<file path="src/rtl/srt_div_arb.sv">
// ---------------------------------------------------------------------------
// srt_div_arb
//   Round-robin arbiter and sequencer sharing one multi-cycle divider among
//   NREQ requesters. One operation is in flight at a time: a request is
//   accepted in IDLE, launched to the divider with a one-cycle start pulse,
//   and its result is returned over a valid/ready response channel tagged
//   with the requester id. A zero divisor is answered locally
//   (quo = all ones, rem = dividend, dz = 1) without starting the divider.
//
// Ports
//   clk, rstn                 clock, asynchronous active-low reset
//   req_valid_i / req_ready_o per-requester handshake (at most one ready set)
//   req_op1_i / req_op2_i     packed dividends / divisors, slice k = [k*WIDTH +: WIDTH]
//   rsp_valid_o / rsp_ready_i response handshake
//   rsp_id_o, rsp_quo_o,
//   rsp_rem_o, rsp_dz_o       response payload
//   div_start_o               one-cycle start pulse to the divider
//   div_op1_o / div_op2_o     operands, stable from start until done
//   div_done_i                divider completion pulse, results valid this cycle
//   div_quo_i / div_rem_i     divider results
// ---------------------------------------------------------------------------
module srt_div_arb #(
    parameter int NREQ  = 4,
    parameter int WIDTH = 8
) (
    input  logic                    clk,
    input  logic                    rstn,
    input  logic [NREQ-1:0]         req_valid_i,
    output logic [NREQ-1:0]         req_ready_o,
    input  logic [NREQ*WIDTH-1:0]   req_op1_i,
    input  logic [NREQ*WIDTH-1:0]   req_op2_i,
    output logic                    rsp_valid_o,
    input  logic                    rsp_ready_i,
    output logic [$clog2(NREQ)-1:0] rsp_id_o,
    output logic [WIDTH-1:0]        rsp_quo_o,
    output logic [WIDTH-1:0]        rsp_rem_o,
    output logic                    rsp_dz_o,
    output logic                    div_start_o,
    output logic [WIDTH-1:0]        div_op1_o,
    output logic [WIDTH-1:0]        div_op2_o,
    input  logic                    div_done_i,
    input  logic [WIDTH-1:0]        div_quo_i,
    input  logic [WIDTH-1:0]        div_rem_i
);

    localparam int IDW = $clog2(NREQ);

    typedef enum logic [1:0] {
        IDLE  = 2'd0,
        ISSUE = 2'd1,
        WAIT  = 2'd2,
        RESP  = 2'd3
    } state_t;

    state_t           state;
    state_t           state_next;

    logic [IDW-1:0]   rr_ptr;
    logic [IDW-1:0]   grant;
    logic [IDW-1:0]   cand;
    logic             grant_vld;
    logic [WIDTH-1:0] sel_op1;
    logic [WIDTH-1:0] sel_op2;

    logic [IDW-1:0]   id;
    logic [WIDTH-1:0] op1;
    logic [WIDTH-1:0] op2;
    logic [WIDTH-1:0] quo;
    logic [WIDTH-1:0] rem;
    logic             dz;

    logic             req_fire;
    logic             rsp_fire;
    logic             div_fire;

    // Round-robin search starting at rr_ptr; the first valid requester wins.
    always_comb begin
        grant     = '0;
        grant_vld = 1'b0;
        cand      = '0;
        for (int i = 0; i < NREQ; i++) begin
            cand = IDW'((32'(rr_ptr) + 32'(i)) % 32'(NREQ));
            if (!grant_vld && req_valid_i[cand]) begin
                grant     = cand;
                grant_vld = 1'b1;
            end
        end
    end

    // Operand mux for the granted requester.
    always_comb begin
        sel_op1 = '0;
        sel_op2 = '0;
        for (int k = 0; k < NREQ; k++) begin
            if (IDW'(k) == grant) begin
                sel_op1 = req_op1_i[k*WIDTH +: WIDTH];
                sel_op2 = req_op2_i[k*WIDTH +: WIDTH];
            end
        end
    end

    assign req_fire = (state == IDLE) && grant_vld;
    assign rsp_fire = (state == RESP) && rsp_ready_i;
    // Completion pulses outside WAIT are ignored.
    assign div_fire = (state == WAIT) && div_done_i;

    always_comb begin
        req_ready_o = '0;
        if (req_fire) begin
            req_ready_o[grant] = 1'b1;
        end
    end

    // FSM state register
    always_ff @(posedge clk or negedge rstn) begin
        if (!rstn) begin
            state <= IDLE;
        end else begin
            state <= state_next;
        end
    end

    // FSM next-state logic
    always_comb begin
        state_next = state;
        case (state)
            IDLE: begin
                if (req_fire) begin
                    state_next = (sel_op2 == '0) ? RESP : ISSUE;
                end
            end
            ISSUE:   state_next = WAIT;
            WAIT:    if (div_done_i) state_next = RESP;
            RESP:    if (rsp_ready_i) state_next = IDLE;
            default: state_next = IDLE;
        endcase
    end

    // Operand, result and round-robin pointer registers
    always_ff @(posedge clk or negedge rstn) begin
        if (!rstn) begin
            rr_ptr <= '0;
            id     <= '0;
            op1    <= '0;
            op2    <= '0;
            quo    <= '0;
            rem    <= '0;
            dz     <= 1'b0;
        end else begin
            if (req_fire) begin
                id  <= grant;
                op1 <= sel_op1;
                op2 <= sel_op2;
                // Divide-by-zero is answered without the divider.
                if (sel_op2 == '0) begin
                    quo <= '1;
                    rem <= sel_op1;
                    dz  <= 1'b1;
                end
            end
            if (div_fire) begin
                quo <= div_quo_i;
                rem <= div_rem_i;
                dz  <= 1'b0;
            end
            // Pointer moves past the requester just answered, wrapping at NREQ-1.
            if (rsp_fire) begin
                rr_ptr <= (id == IDW'(NREQ - 1)) ? '0 : id + 1'b1;
            end
        end
    end

    assign div_start_o = (state == ISSUE);
    assign div_op1_o   = op1;
    assign div_op2_o   = op2;

    assign rsp_valid_o = (state == RESP);
    assign rsp_id_o    = id;
    assign rsp_quo_o   = quo;
    assign rsp_rem_o   = rem;
    assign rsp_dz_o    = dz;

endmodule

</file>
<file path="config.mk">
export PLATFORM = ihp-sg13g2
export DESIGN_NAME = srt_div_arb
export DESIGN_NICKNAME = d
export VERILOG_FILES = /design/src/rtl/srt_div_arb.sv
export SDC_FILE = /design/constraint.sdc
export NUM_CORES = 1
export LEC_CHECK = 0
export BUFFER_PORTS_ARGS = -buffer_cell sg13g2_buf_2
export CORE_MARGIN = 35
export CORE_UTILIZATION = 47
export CTS_BUF_LIST = sg13g2_buf_8
export CTS_CLUSTER_DIAMETER = 40
export CTS_CLUSTER_SIZE = 7
export DETAILED_ROUTE_END_ITERATION = 7
export MAX_ROUTING_LAYER = Metal4
export PLACE_DENSITY_LB_ADDON = 0.12
export SETUP_SLACK_MARGIN = 0.5
export SLEW_MARGIN = 20
export SYNTH_ARGS = -nofsm -noshare
export SYNTH_HDL_FRONTEND = slang
export SYNTH_SLANG_ARGS = --single-unit
</file>
<file path="constraint.sdc">
create_clock -name clk -period 2.5 [get_ports clk]
set_clock_uncertainty 0.2 [all_clocks]
set_input_delay 0.125 -clock clk [delete_from_list [all_inputs] [get_ports clk]]
set_output_delay 0.125 -clock clk [all_outputs]
set_load 0.005 [all_outputs]
</file>
### After elaboration in Yosys (flattened, before gate mapping)

Cells that the tools add are included.

* add/sub/neg operators: 4
* magnitude comparators: 6
* equal/unequal tests: 10
* muxes and demuxes: 42
* reductions and logical operators: 17

Operator list (count)
* $mux W8: 14
* $mux W2: 9
* $lt A2 B3 Y1 const B: 5
* $mux W1: 12
* $bmux W1 S2: 4
* $logic_not A8 Y1: 1
* $pmux W2 S4: 1
* $logic_and A1 B1 Y1: 7
* $eq A2 B2 Y1 const B: 3
* $add A2 B1 Y2 const B: 2
* $add A2 B2 Y2 const B: 2
* $eq A2 B2 Y1 const A: 2
* $logic_not A2 Y1: 2
* $mux W4: 1
* $ne A2 B2 Y1 const B: 2
* $reduce_bool A2 Y1: 2
* $logic_not A1 Y1: 3
* $reduce_and A3 Y1: 1
* $demux W1 S2: 1
* $eq A1 B2 Y1 const A: 1
* $eq A2 B1 Y1 const B: 1
* $ge A2 B1 Y1 const B: 1
* $ne A2 B1 Y1 const B: 1
* $reduce_and A2 Y1: 1

* register bits: 39
* word-level logic and storage cells: 87

### Logic depth before layout (Yosys ltp)

Gate-level depths: netlist of the first run.

* depth after elaboration: 21
* mapped depth: 11

### Worst setup path after synthesis of the first run

Ideal clock, no wire load.

* kind: register to register
* start point: reg rr_ptr[1]
* end point: reg rem[4] (netlist: rsp_rem_o[4])
* library setup time: 0.119 ns
* arrival time: 1.625 ns
* required time: 2.181 ns
* path slack: 0.556 ns
* stages on the path, launching flop included: 11
* clock period less this slack: 1.944 ns
* cell sequence: dfrbpq_1 -> mux2_1 -> a221oi_1 -> buf_2 -> mux4_1 -> nor4_1 -> nand3_1 -> and2_1 -> buf_4 -> buf_8 -> a21o_1

* word-level cells in the longest chain between the ends: 20
* elaborated cells between the ends (all ways): 45
* classes of those cells: 3 x add/sub; 3 x eq/ne; 27 x mux; 12 x reduce/logical

Ends and longest elaborated chain
* start, declared: RTL line 58 `logic [IDW-1:0] rr_ptr;`
* start signal, assigned: RTL line 168 `rr_ptr <= (id == IDW'(NREQ - 1)) ? '0 : id + 1'b1;`
* branches (longest 20 deep; another with $add A2 B1 Y2)
* end signal, assigned: RTL line 157 `rem <= sel_op1;`
* end signal, assigned: RTL line 163 `rem <= div_rem_i;`
* end, declared: RTL line 69 `logic [WIDTH-1:0] rem;`

Parallel ways; which one is timed is not known. The select of a mux whose other input is x is not followed.
A chain may end at the register's enable or synchronous reset.

### Worst setup path after layout of the first run

* start point: reg rr_ptr[1]
* end point: reg quo[0] (netlist: rsp_quo_o[0])

* word-level cells in the longest chain between the ends: 20
* elaborated cells between the ends (all ways): 38
* classes of those cells: 3 x add/sub; 3 x eq/ne; 20 x mux; 12 x reduce/logical

Ends and longest elaborated chain
* branches (longest 19 deep; another with $add A2 B1 Y2)
* $reduce_and A2 Y1 (no source line) (*)
* end signal, assigned: RTL line 162 `quo <= div_quo_i;`
* end, declared: RTL line 68 `logic [WIDTH-1:0] quo;`

Mark *: on every way between the ends. The select of a mux whose other input is x is not followed.

==> results of run 1 <==
## worst paths after layout
check	to	from	cells past startpoint	slack [ps]
min in group asynchronous	div_op2_o[6]	rstn	2	370
setup reg to reg	rsp_quo_o[0]	rr_ptr[1]	13	390
hold reg to reg	rsp_quo_o[2]	rsp_quo_o[2]	2	90
max in group asynchronous	rsp_quo_o[7]	rstn	4	1220
hold / removal	rsp_rem_o[3]	div_rem_i[3]	4	30
setup / recovery	rsp_quo_o[0]	rr_ptr[1]	13	390
## cell usage after synthesis
master / count / area [um^2]
xor2_1: 1 / 14.5
a22oi_1: 9 / 97.6
o21ai_1: 10 / 90.7
nand2_1: 13 / 94.3
nand2b_1: 5 / 45.4
nor3_1: 1 / 9.07
or2_1: 1 / 9.07
a221oi_1: 2 / 29.0
nand3_1: 6 / 54.4
nor2b_1: 4 / 36.3
and2_1: 4 / 36.3
a21o_1: 6 / 76.2
buf_8: 1 / 23.6
mux4_1: 16 / 610
nor4_1: 1 / 10.9
or4_1: 1 / 14.5
buf_4: 2 / 29.0
nor2_1: 5 / 36.3
inv_1: 27 / 147
buf_1: 4 / 29.0
a21oi_1: 4 / 36.3
dfrbpq_1: 39 / 1910
buf_2: 3 / 27.2
mux2_1: 18 / 327
nor4_2: 1 / 21.8
## stage by stage
stage / cell area, um^2 / power, mW / hold WS (ps) / TNS, ps / setup WS, ps
after floorplan: 3820 / 1.95 / 4.18 / 0 / 556
after global placement: 5020 / 2.35 / 71.3 / 0 / 152
after detailed placement: 5020 / 2.37 / 75.8 / -4.19 / -3.71
after CTS: 5630 / 2.86 / 3.86 / 0 / 405
after global routing: 5700 / 3.01 / 26.9 / 0 / 278
final: 5700 / 2.87 / 25.4 / 0 / 387
## state kept, by name (all words and copies together) (netlist names)
register   count
state          2
rsp_dz_o       1
div_op1_o      8
rsp_quo_o      8
div_op2_o      8
rsp_id_o       2
rsp_rem_o      8
rr_ptr         2
## power by group through the flow
stage	clock [mW]	sequential (mW)	combinational, mW
3_5_place_dp	0	1.36	1.01
4_1_cts	0.435	1.36	1.07
3_3_place_gp	0	1.36	0.992
5_1_grt	0.459	1.38	1.17
2_1_floorplan	0	1.35	0.605
6_report	0.432	1.36	1.08
## cells by family (layout without fill, tap and decap cells)
logic type | after synthesis | count (layout) | share of synthesized area
DFF | 39 | 39 | 0.501
xor gates and xnor gates | 1 | 1 | 0.00380
buffers and inverters | 37 | 217 | 0.0671
and+or+nand+nor | 42 | 42 | 0.0965
muxes | 34 | 34 | 0.245
AOI/OAI and AO/OA | 31 | 31 | 0.0865
## area by class of cell
cell class	count	area share
Multi-Input combinational cell	108	0.294
Clock inverter	1	0.000954
Inverter	27	0.0258
Timing Repair Buffer	180	0.307
Clock buffer	9	0.0372
Sequential cell	39	0.335
## worst min-delay path, stage by stage
cell	delay (ps)
buf_2	60
nand2_1	30
o21ai_1	60
a21o_1	90
## per-layer routing
layer / vias up / GRT usage / routed length [um]
Metal3: 30 / 0.107 / 5830
Metal1: 1058 / - / -
Metal5: - / - / 0
Metal2: 962 / 0.160 / 6640
Metal4: 0 / 0 / 102
## repair_timing
item                                    4_1_cts  5_1_grt
setup buffers                                11        5
hold endpoints to repair                     23        0
endpoints found under the setup margin       25       25
hold buffers                                 16        0
pin swaps                                    15       11
resized for setup                            10        9
==> impl_metrics.toml, run 1 <==
[run_status]
status = "finished, final reports clean"

[power_and_ir_drop]
p_switching_uw = 720
intPower_mw = 2.15
clkPwrFrac = 0.151
p_comb_frac = 0.376
p_sw_frac = 0.251
ir_worst_vdd_mv = 4.59
leakagePower_nw = 181
seqPwrFrac = 0.473
p_per_area_nw_per_um2 = 504

[place]
post-place-cells = 322
numPortBuffers = 128
gp_congestion = 0.743
dp_hpwl_mm = 10.3

[critical_path]
crit_type = "flip-flop to flip-flop"
setup.worst_path.end_class = "flip-flop"
cp_slowest_stage_delay_ps = 190
slowest_stage = "dfrbpq_2"
arrival_ps = 1940
path_max_fanout = 8
path_buf_inv = 5
worstPathCellList = "buf_1, nand2_1, a221oi_1, buf_2, nor2_2, buf_2, mux4_1, nor4_2, nand3_1, buf_1, and2_2, buf_8, a22oi_1"
critical_path.top_delay_family = "simple AND/OR/NAND/NOR gates"
cp.required_ps = 2320
cp-start-kind = "flip-flop"

[job]
maxCapViolCount = 0

[finish]
syn_to_final_growth_pct = 49.5
nets = 453
layout_commonest_cell = "buf_2"
layout_common_cells = "134 x buf_2, 38 x dfrbpq_1, 28 x inv_1"
regArea_um2 = 1910
drive_gt1_frac = 0.423
instances_no_fill = 364
antenna_cells = 0
multiInputGateArea_um2 = 1680
final_util = 0.731
fillers = 343

[yosys]
syn_avg_cell_area_um2 = 20.7
synth_area_um2 = 3820
yosysSeqAreaShare = 0.501
yosysUniqueCellTypes = 25
synth_fp_nets = 272
synthCells = 184
ys_warn_count = 1
yosys_register_bits = 39

[floorplan]
n_tap_cell = 0
rows = 23
die_y_um = 160
start_util = 0.489
io_pins = 129
dieArea_um2 = 25600
die_w_um = 160
core_area_um2 = 7800

[timing]
setup_viol = 0
finalCritPeriodShare = 0.845
drv_fanout = 0
worst_slew_pin_slew_ps = 237
maxSlewHeadroom = 0.905
hold_viol_final = 0
drv_slew = 0
rsz0062_at_grt = "true"
finalCriticalPeriod_ps = 2110
fmax_ghz = 0.473

[detailed_routing]
ant_nets = 0
vias = 2050
wl_per_cell_um = 34.5
dr.pass1.iters = 4
vias_per_cell = 5.63
drt-initial-drc-count = 137
wirelength_mm = 12.6
drc = 0

[global_routing]
first_global_vias = 2284
grt_pass1_wl_mm = 17.8
grt_max_degree = 9
grt_usage = 0.0902
antenna_found_initial = 0
grt_overflow = 0

[clock_tree]
cts_buffer_depth = 2
clock_sinks = 39
root_buffer = "buf_8"
numCtsBuffers = 9
clk_pin_slew_worst_paths_ps = 30
cts_tree = "built"
clk_latency_ps = 170
htreeDepth = 3

[min_path]
hp-class = "input port to flip-flop"
(Power assumes the default switching activity.)
==> run 2: changes to the inputs <==
ABC_AREA = 1   (was not set)
CORE_UTILIZATION = 45   (was 47)
clock period = 1.8 ns   (was 2.5 ns; I/O delays follow)
==> run 2 against run 1 <==
  * The run now ends with negative setup slack unresolved
  * Die area up 15%
  * Worst hold slack worse by 15 ps
  * Synthesized cell count up 83%
  * Highest routed layer unchanged
  * Register-to-register slack worse by 670 ps
  * Global-route usage up 0.23 points
  * Count of clock-buffer cells in the layout unchanged
  * Core utilization down 0.61 points
  * Sequential share of layout area down 7.0 points
  * Non-clock buffer count up 48
==> impl_metrics.toml, run 2 <==
[yosys]
yosysMostFrequentCell = "nand2_1"
ys_warn_count = 1
synth_comb_area_leader = "simple AND/OR/NAND/NOR gates"
synth_top_cell_by_area = "dfrbpq_1"
synthTopCellsByArea = "dfrbpq_1 41%, nand2_1 16%, nand3_1 6.9%"
synth-xor-area-share = 0.00942
synth_compound_area_frac = 0.0706
yosysUniqueCellTypes = 23
syn_avg_cell_area_um2 = 13.7
yosys-top-cells-count = "100 x nand2_1, 39 x dfrbpq_1, 35 x nand3_1, 30 x nor2_1, 26 x nand2_2"
yosys.area_share.simple = 0.379
synthCells = 337
ys.flop_type = "dfrbpq_1"
synth_mux_area_frac = 0.0628
synth_area_um2 = 4620
yosysSeqAreaShare = 0.413
yosys_register_bits = 39
synth_fp_nets = 425
synth_top_area_frac = 0.413

[place]
dp_hpwl_mm = 12.2
gp_congestion = 0.754
numPortBuffers = 128

[clock_tree]
clock_sinks = 39
clk_pin_slew_worst_paths_ps = 30
htreeDepth = 3
numCtsBuffers = 9
clk_latency_ps = 160
cts_buffer_depth = 2
cts_tree = "built"
root_buffer = "buf_8"

[detailed_routing]
drt-initial-drc-count = 169
wl_per_cell_um = 26.3
dr_wl_metal3_mm = 6.50
ant_nets = 0
wl_metal2_mm = 8.15
drc = 0
vias_per_cell = 5.14
wl_metal4_um = 202
dr.pass1.iters = 4
vias = 2905
wirelength_mm = 14.9

[floorplan]
dieArea_um2 = 29400
die_w_um = 171
rows = 26
die_y_um = 171
start_util = 0.464
n_tap_cell = 0
io_pins = 129
core_area_um2 = 9950

[critical_path]
setup.worst_path.end_class = "flip-flop"
slowest_stage = "dfrbpq_2"
cp_slowest_stage_delay_ps = 230
path_buf_inv = 5
path_max_fanout = 8
crit_top_cell = "nand2_2"
cp-start-kind = "flip-flop"
arrival_ps = 1920
crit_type = "flip-flop to flip-flop"
critical_path.top_delay_family = "simple AND/OR/NAND/NOR gates"
cp.required_ps = 1650
worstPathCellList = "buf_8, xnor2_1, nor2_2, nor2_2, nand3_1, nand3_1, buf_4, nor2_2, buf_8, nand2_2, nand2_2, nor2_2, nand2_2, nor2_2, nand3_1, buf_4, nand2_2, buf_8, nand2_2, nand2_2"

[global_routing]
grt_pass1_wl_mm = 21.4
use_metal4 = 0
grt.busiest_layer = "Metal2"
first_global_vias = 3035
grt_max_degree = 9
use_metal2 = 0.167
grt_overflow = 0
antenna_found_initial = 0
grt_usage = 0.0926
metal3_usage = 0.107

[finish]
fillers = 505
antenna_cells = 0
final_util = 0.725
drive_gt1_frac = 0.464
syn_to_final_growth_pct = 56.1
layout_commonest_cell = "buf_2"
layout_common_cells = "136 x buf_2, 69 x nand2_2, 57 x nand2_1, 57 x buf_1, 38 x dfrbpq_1"
nets = 648

[timing]
worst_slack_ps = -279
maxSlewHeadroom = 0.914
fmax_ghz = 0.481
worst_slew_pin_slew_ps = 217
drv_slew = 0
setup_viol = 26
finalCriticalPeriod_ps = 2080
drv_fanout = 0
rsz0062_at_grt = "true"
finalCritPeriodShare = 1.16
hold_viol_final = 0

[min_path]
hp-class = "input port to flip-flop"

[run_status]
status = "finished with violations"
violations = "negative setup slack"

[job]
maxCapViolCount = 0
[run 2: cell types whose count changed in the layout (fill, tap and decap cells not counted), moves of 8 or more]
cell / before / now
nand2_2: 0 / 69
nand2_1: 13 / 57
buf_1: 26 / 57
nand3_1: 6 / 35
nor2_2: 1 / 18
mux4_1: 16 / 0
nor2_1: 4 / 17
buf_8: 12 / 20
[run 2: kinds of logic (layout without fill, tap and decap cells)]
group	Yosys count	after routing
AO/OA/AOI/OAI	33	33
AND/OR/NAND/NOR	212	212
flip-flops	39	39
buffers and inverters	34	262
multiplexers	16	16
XOR/XNOR	3	3
[run 2: through the flow]
| step | setup slack, ps | instances | hold WS, ps | setup TNS [ps] | instance area, um^2 |
|---|---|---|---|---|---|
| 3_5_place_dp | -356 | 516 | 86.9 | -7320 | 6230 |
| 5_1_grt | -431 | 565 | 11.0 | -9650 | 7220 |
| 4_1_cts | -274 | 560 | 0.573 | -4850 | 6980 |
| 6_report | -279 | 565 | 10.4 | -5320 | 7220 |
| 3_3_place_gp | -341 | 516 | 87.2 | -7160 | 6230 |
| 2_1_floorplan | -134 | 337 | -13.0 | -1640 | 4670 |
[run 2: cell type report]
| cell class | instances | area, um^2 | share of cell area |
|---|---|---|---|
| clock buffer | 9 | 212 | 0.0294 |
| multi-input combinational | 264 | 2660 | 0.369 |
| clock inverter | 7 | 38.1 | 0.00528 |
| inverter | 18 | 103 | 0.0143 |
| sequential | 39 | 1910 | 0.265 |
| timing repair buffer | 228 | 2290 | 0.317 |
[run 2: what timing repair did]
action | in CTS | in global routing
hold endpoints to repair | 19 | 0
gates resized for setup | 33 | 43
setup endpoints to repair | 40 | 41
pin swaps | 18 | 29
setup buffers | 11 | 5
hold buffers | 17 | 0
gates cloned | 0 | 0
[run 2: worst min-delay path: stages]
cell and delay, ps:
buf_2 60, mux2_1 120, nand2_2 40, nand2_1 40
[run 2: path summary, 6_finish.rpt]
kind | from | endpoint | slack (ps) | depth (start not counted)
min in group asynchronous | rstn | rsp_rem_o[1] | 300 | 2
worst min register to register | rsp_rem_o[0] | rsp_rem_o[0] | 100 | 2
worst max register to register | rr_ptr[0] | rsp_quo_o[2] | -280 | 20
worst min-delay path | div_rem_i[2] | rsp_rem_o[2] | 10 | 4
max in group asynchronous | rstn | rr_ptr[1] | 590 | 4
worst max-delay path | rr_ptr[0] | rsp_quo_o[2] | -280 | 20
[run 2: layer usage]
| layer | share of wire | up-vias |
|---|---|---|
| Metal5 | 0 | - |
| Metal4 | 0.014 | 0 |
| Metal3 | 0.44 | 47 |
| Metal2 | 0.55 | 1276 |
| Metal1 | - | 1582 |
Power of run 2 is left out: the tool's default activity adds up to more than one toggle a clock period on the data nets, which glitch-free logic cannot reach.
==> run 3: changes to the inputs <==
HOLD_SLACK_MARGIN = 0.08   (was not set)
==> run 3 against run 2 <==
  * The flow still finishes with violations (negative setup slack)
  * Register-to-register slack about the same
  * First-iteration DRC count down 13%
  * Via count is 2.2% higher
  * Worst hold slack better by 13 ps
  * Fmax hardly changed
  * Routed wire length up 1.2%
  * Worst setup slack about the same
  * Design area rose by 1.7%
  * Sequential share of layout area down 0.43 points
  * Critical path type unchanged
  * Count of clock-buffer cells in the layout stayed put
==> impl_metrics.toml, run 3 (synthesized netlist as in run 2, its figures left out) <==
[run_status]
status = "finished with violations"
violations = "negative setup slack"

[floorplan]
rows = 26
die_w_um = 171
io_pins = 129
core_area_um2 = 9950
dieArea_um2 = 29400
start_util = 0.464
die_y_um = 171
n_tap_cell = 0

[timing]
worst_slack_ps = -279
rsz0062_at_grt = "true"
hold_viol_final = 0
drv_fanout = 0
maxSlewHeadroom = 0.915
finalSetupTns_ps = -5350
finalCriticalPeriod_ps = 2080
finalCritPeriodShare = 1.15
fmax_ghz = 0.481
worst_slew_pin_slew_ps = 213
drv_slew = 0
setup_viol = 26

[finish]
antenna_cells = 0
nets = 656
fillers = 492
fin_area_um2 = 7340
instances_no_fill = 573
layout_commonest_cell = "buf_2"
layout_common_cells = "135 x buf_2, 69 x nand2_2, 58 x buf_1"
drive_gt1_frac = 0.455
syn_to_final_growth_pct = 58.7

[detailed_routing]
ant_nets = 0
drc = 0
dr.pass1.iters = 4
vias = 2969
vias_per_cell = 5.18
wl_per_cell_um = 26.2
drt-initial-drc-count = 147
wl_metal4_um = 202
wl_metal2_mm = 8.30
wirelength_mm = 15.0
dr_wl_metal3_mm = 6.52

[critical_path]
cp-start-kind = "flip-flop"
arrival_ps = 1920
cp.required_ps = 1650
setup.worst_path.end_class = "flip-flop"
crit_type = "flip-flop to flip-flop"
path_max_fanout = 8

[global_routing]
grt_max_degree = 9
antenna_found_initial = 0
first_global_vias = 3088
grt_usage = 0.0934
grt_overflow = 0
grt_pass1_wl_mm = 21.7

[clock_tree]
htreeDepth = 3
numCtsBuffers = 9
clock_sinks = 39
cts_buffer_depth = 2
root_buffer = "buf_8"
clk_latency_ps = 160
cts_hold_buf = 25
cts_tree = "built"
clk_pin_slew_worst_paths_ps = 30

[job]
maxCapViolCount = 0

[place]
place_ws_ps = -356
placed_area_um2 = 6230
gp_congestion = 0.754
post-place-cells = 516
dp_hpwl_mm = 12.2
numPortBuffers = 128

[min_path]
hp-class = "input port to flip-flop"
==> run 3: worst max-delay path: stages (launching register included) <==
cell and delay, ps:
dfrbpq_2 230, buf_8 100, xnor2_1 140, nor2_2 90
nor2_2 70, nand3_1 110, nand3_1 70, buf_4 110
nor2_2 50, buf_8 90, nand2_2 30, nand2_2 40
nor2_2 80, nand2_2 60, nor2_2 90, nand3_1 90
buf_4 100, nand2_2 50, buf_8 100, nand2_2 50
nand2_2 30
==> run 3: metrics by stage <==
stage | hold slack [ps] | util
6_report | 23.1 | 0.737
5_1_grt | 19.7 | 0.737
4_1_cts | 23.9 | 0.714
3_5_place_dp | 86.9 | 0.626
3_3_place_gp | 87.2 | 0.626
2_1_floorplan | -13.0 | -
==> run 3: layout make-up <==
type | count | area (um^2) | share of cell area
Clock buffer | 9 | 212 | 0.0289
Inverter | 18 | 103 | 0.0141
Timing Repair Buffer | 236 | 2410 | 0.328
Multi-Input combinational cell | 264 | 2660 | 0.363
Sequential cell | 39 | 1910 | 0.261
Clock inverter | 7 | 38.1 | 0.00519
==> run 3: timing repair <==
| action | CTS | global route |
|---|---|---|
| setup buffers | 11 | 5 |
| endpoints found under the setup margin | 40 | 41 |
| gates resized for setup | 33 | 41 |
| endpoints found under the hold margin | 29 | 1 |
| pin swaps | 18 | 29 |
==> run 3: routing by layer <==
metal | vias up | global-route usage | part of all wire
Metal1 | 1599 | - | -
Metal2 | 1312 | 0.169 | 0.55
Metal3 | 58 | 0.107 | 0.43
Metal4 | 0 | 0.000306 | 0.013
Metal5 | - | - | 0
==> run 3: path summary, 6_finish.rpt <==
check	startpoint	endpoint	depth (start not counted)	slack, ps
setup / recovery	rr_ptr[0]	rsp_quo_o[2]	20	-280
hold / removal	req_op2_i[7]	div_op2_o[7]	5	20
setup reg to reg	rr_ptr[0]	rsp_quo_o[2]	20	-280
hold reg to reg	rsp_rem_o[0]	rsp_rem_o[0]	2	100
max in group asynchronous	rstn	rr_ptr[1]	4	590
min in group asynchronous	rstn	rsp_rem_o[1]	2	300
Power of run 3 is left out for the same reason.
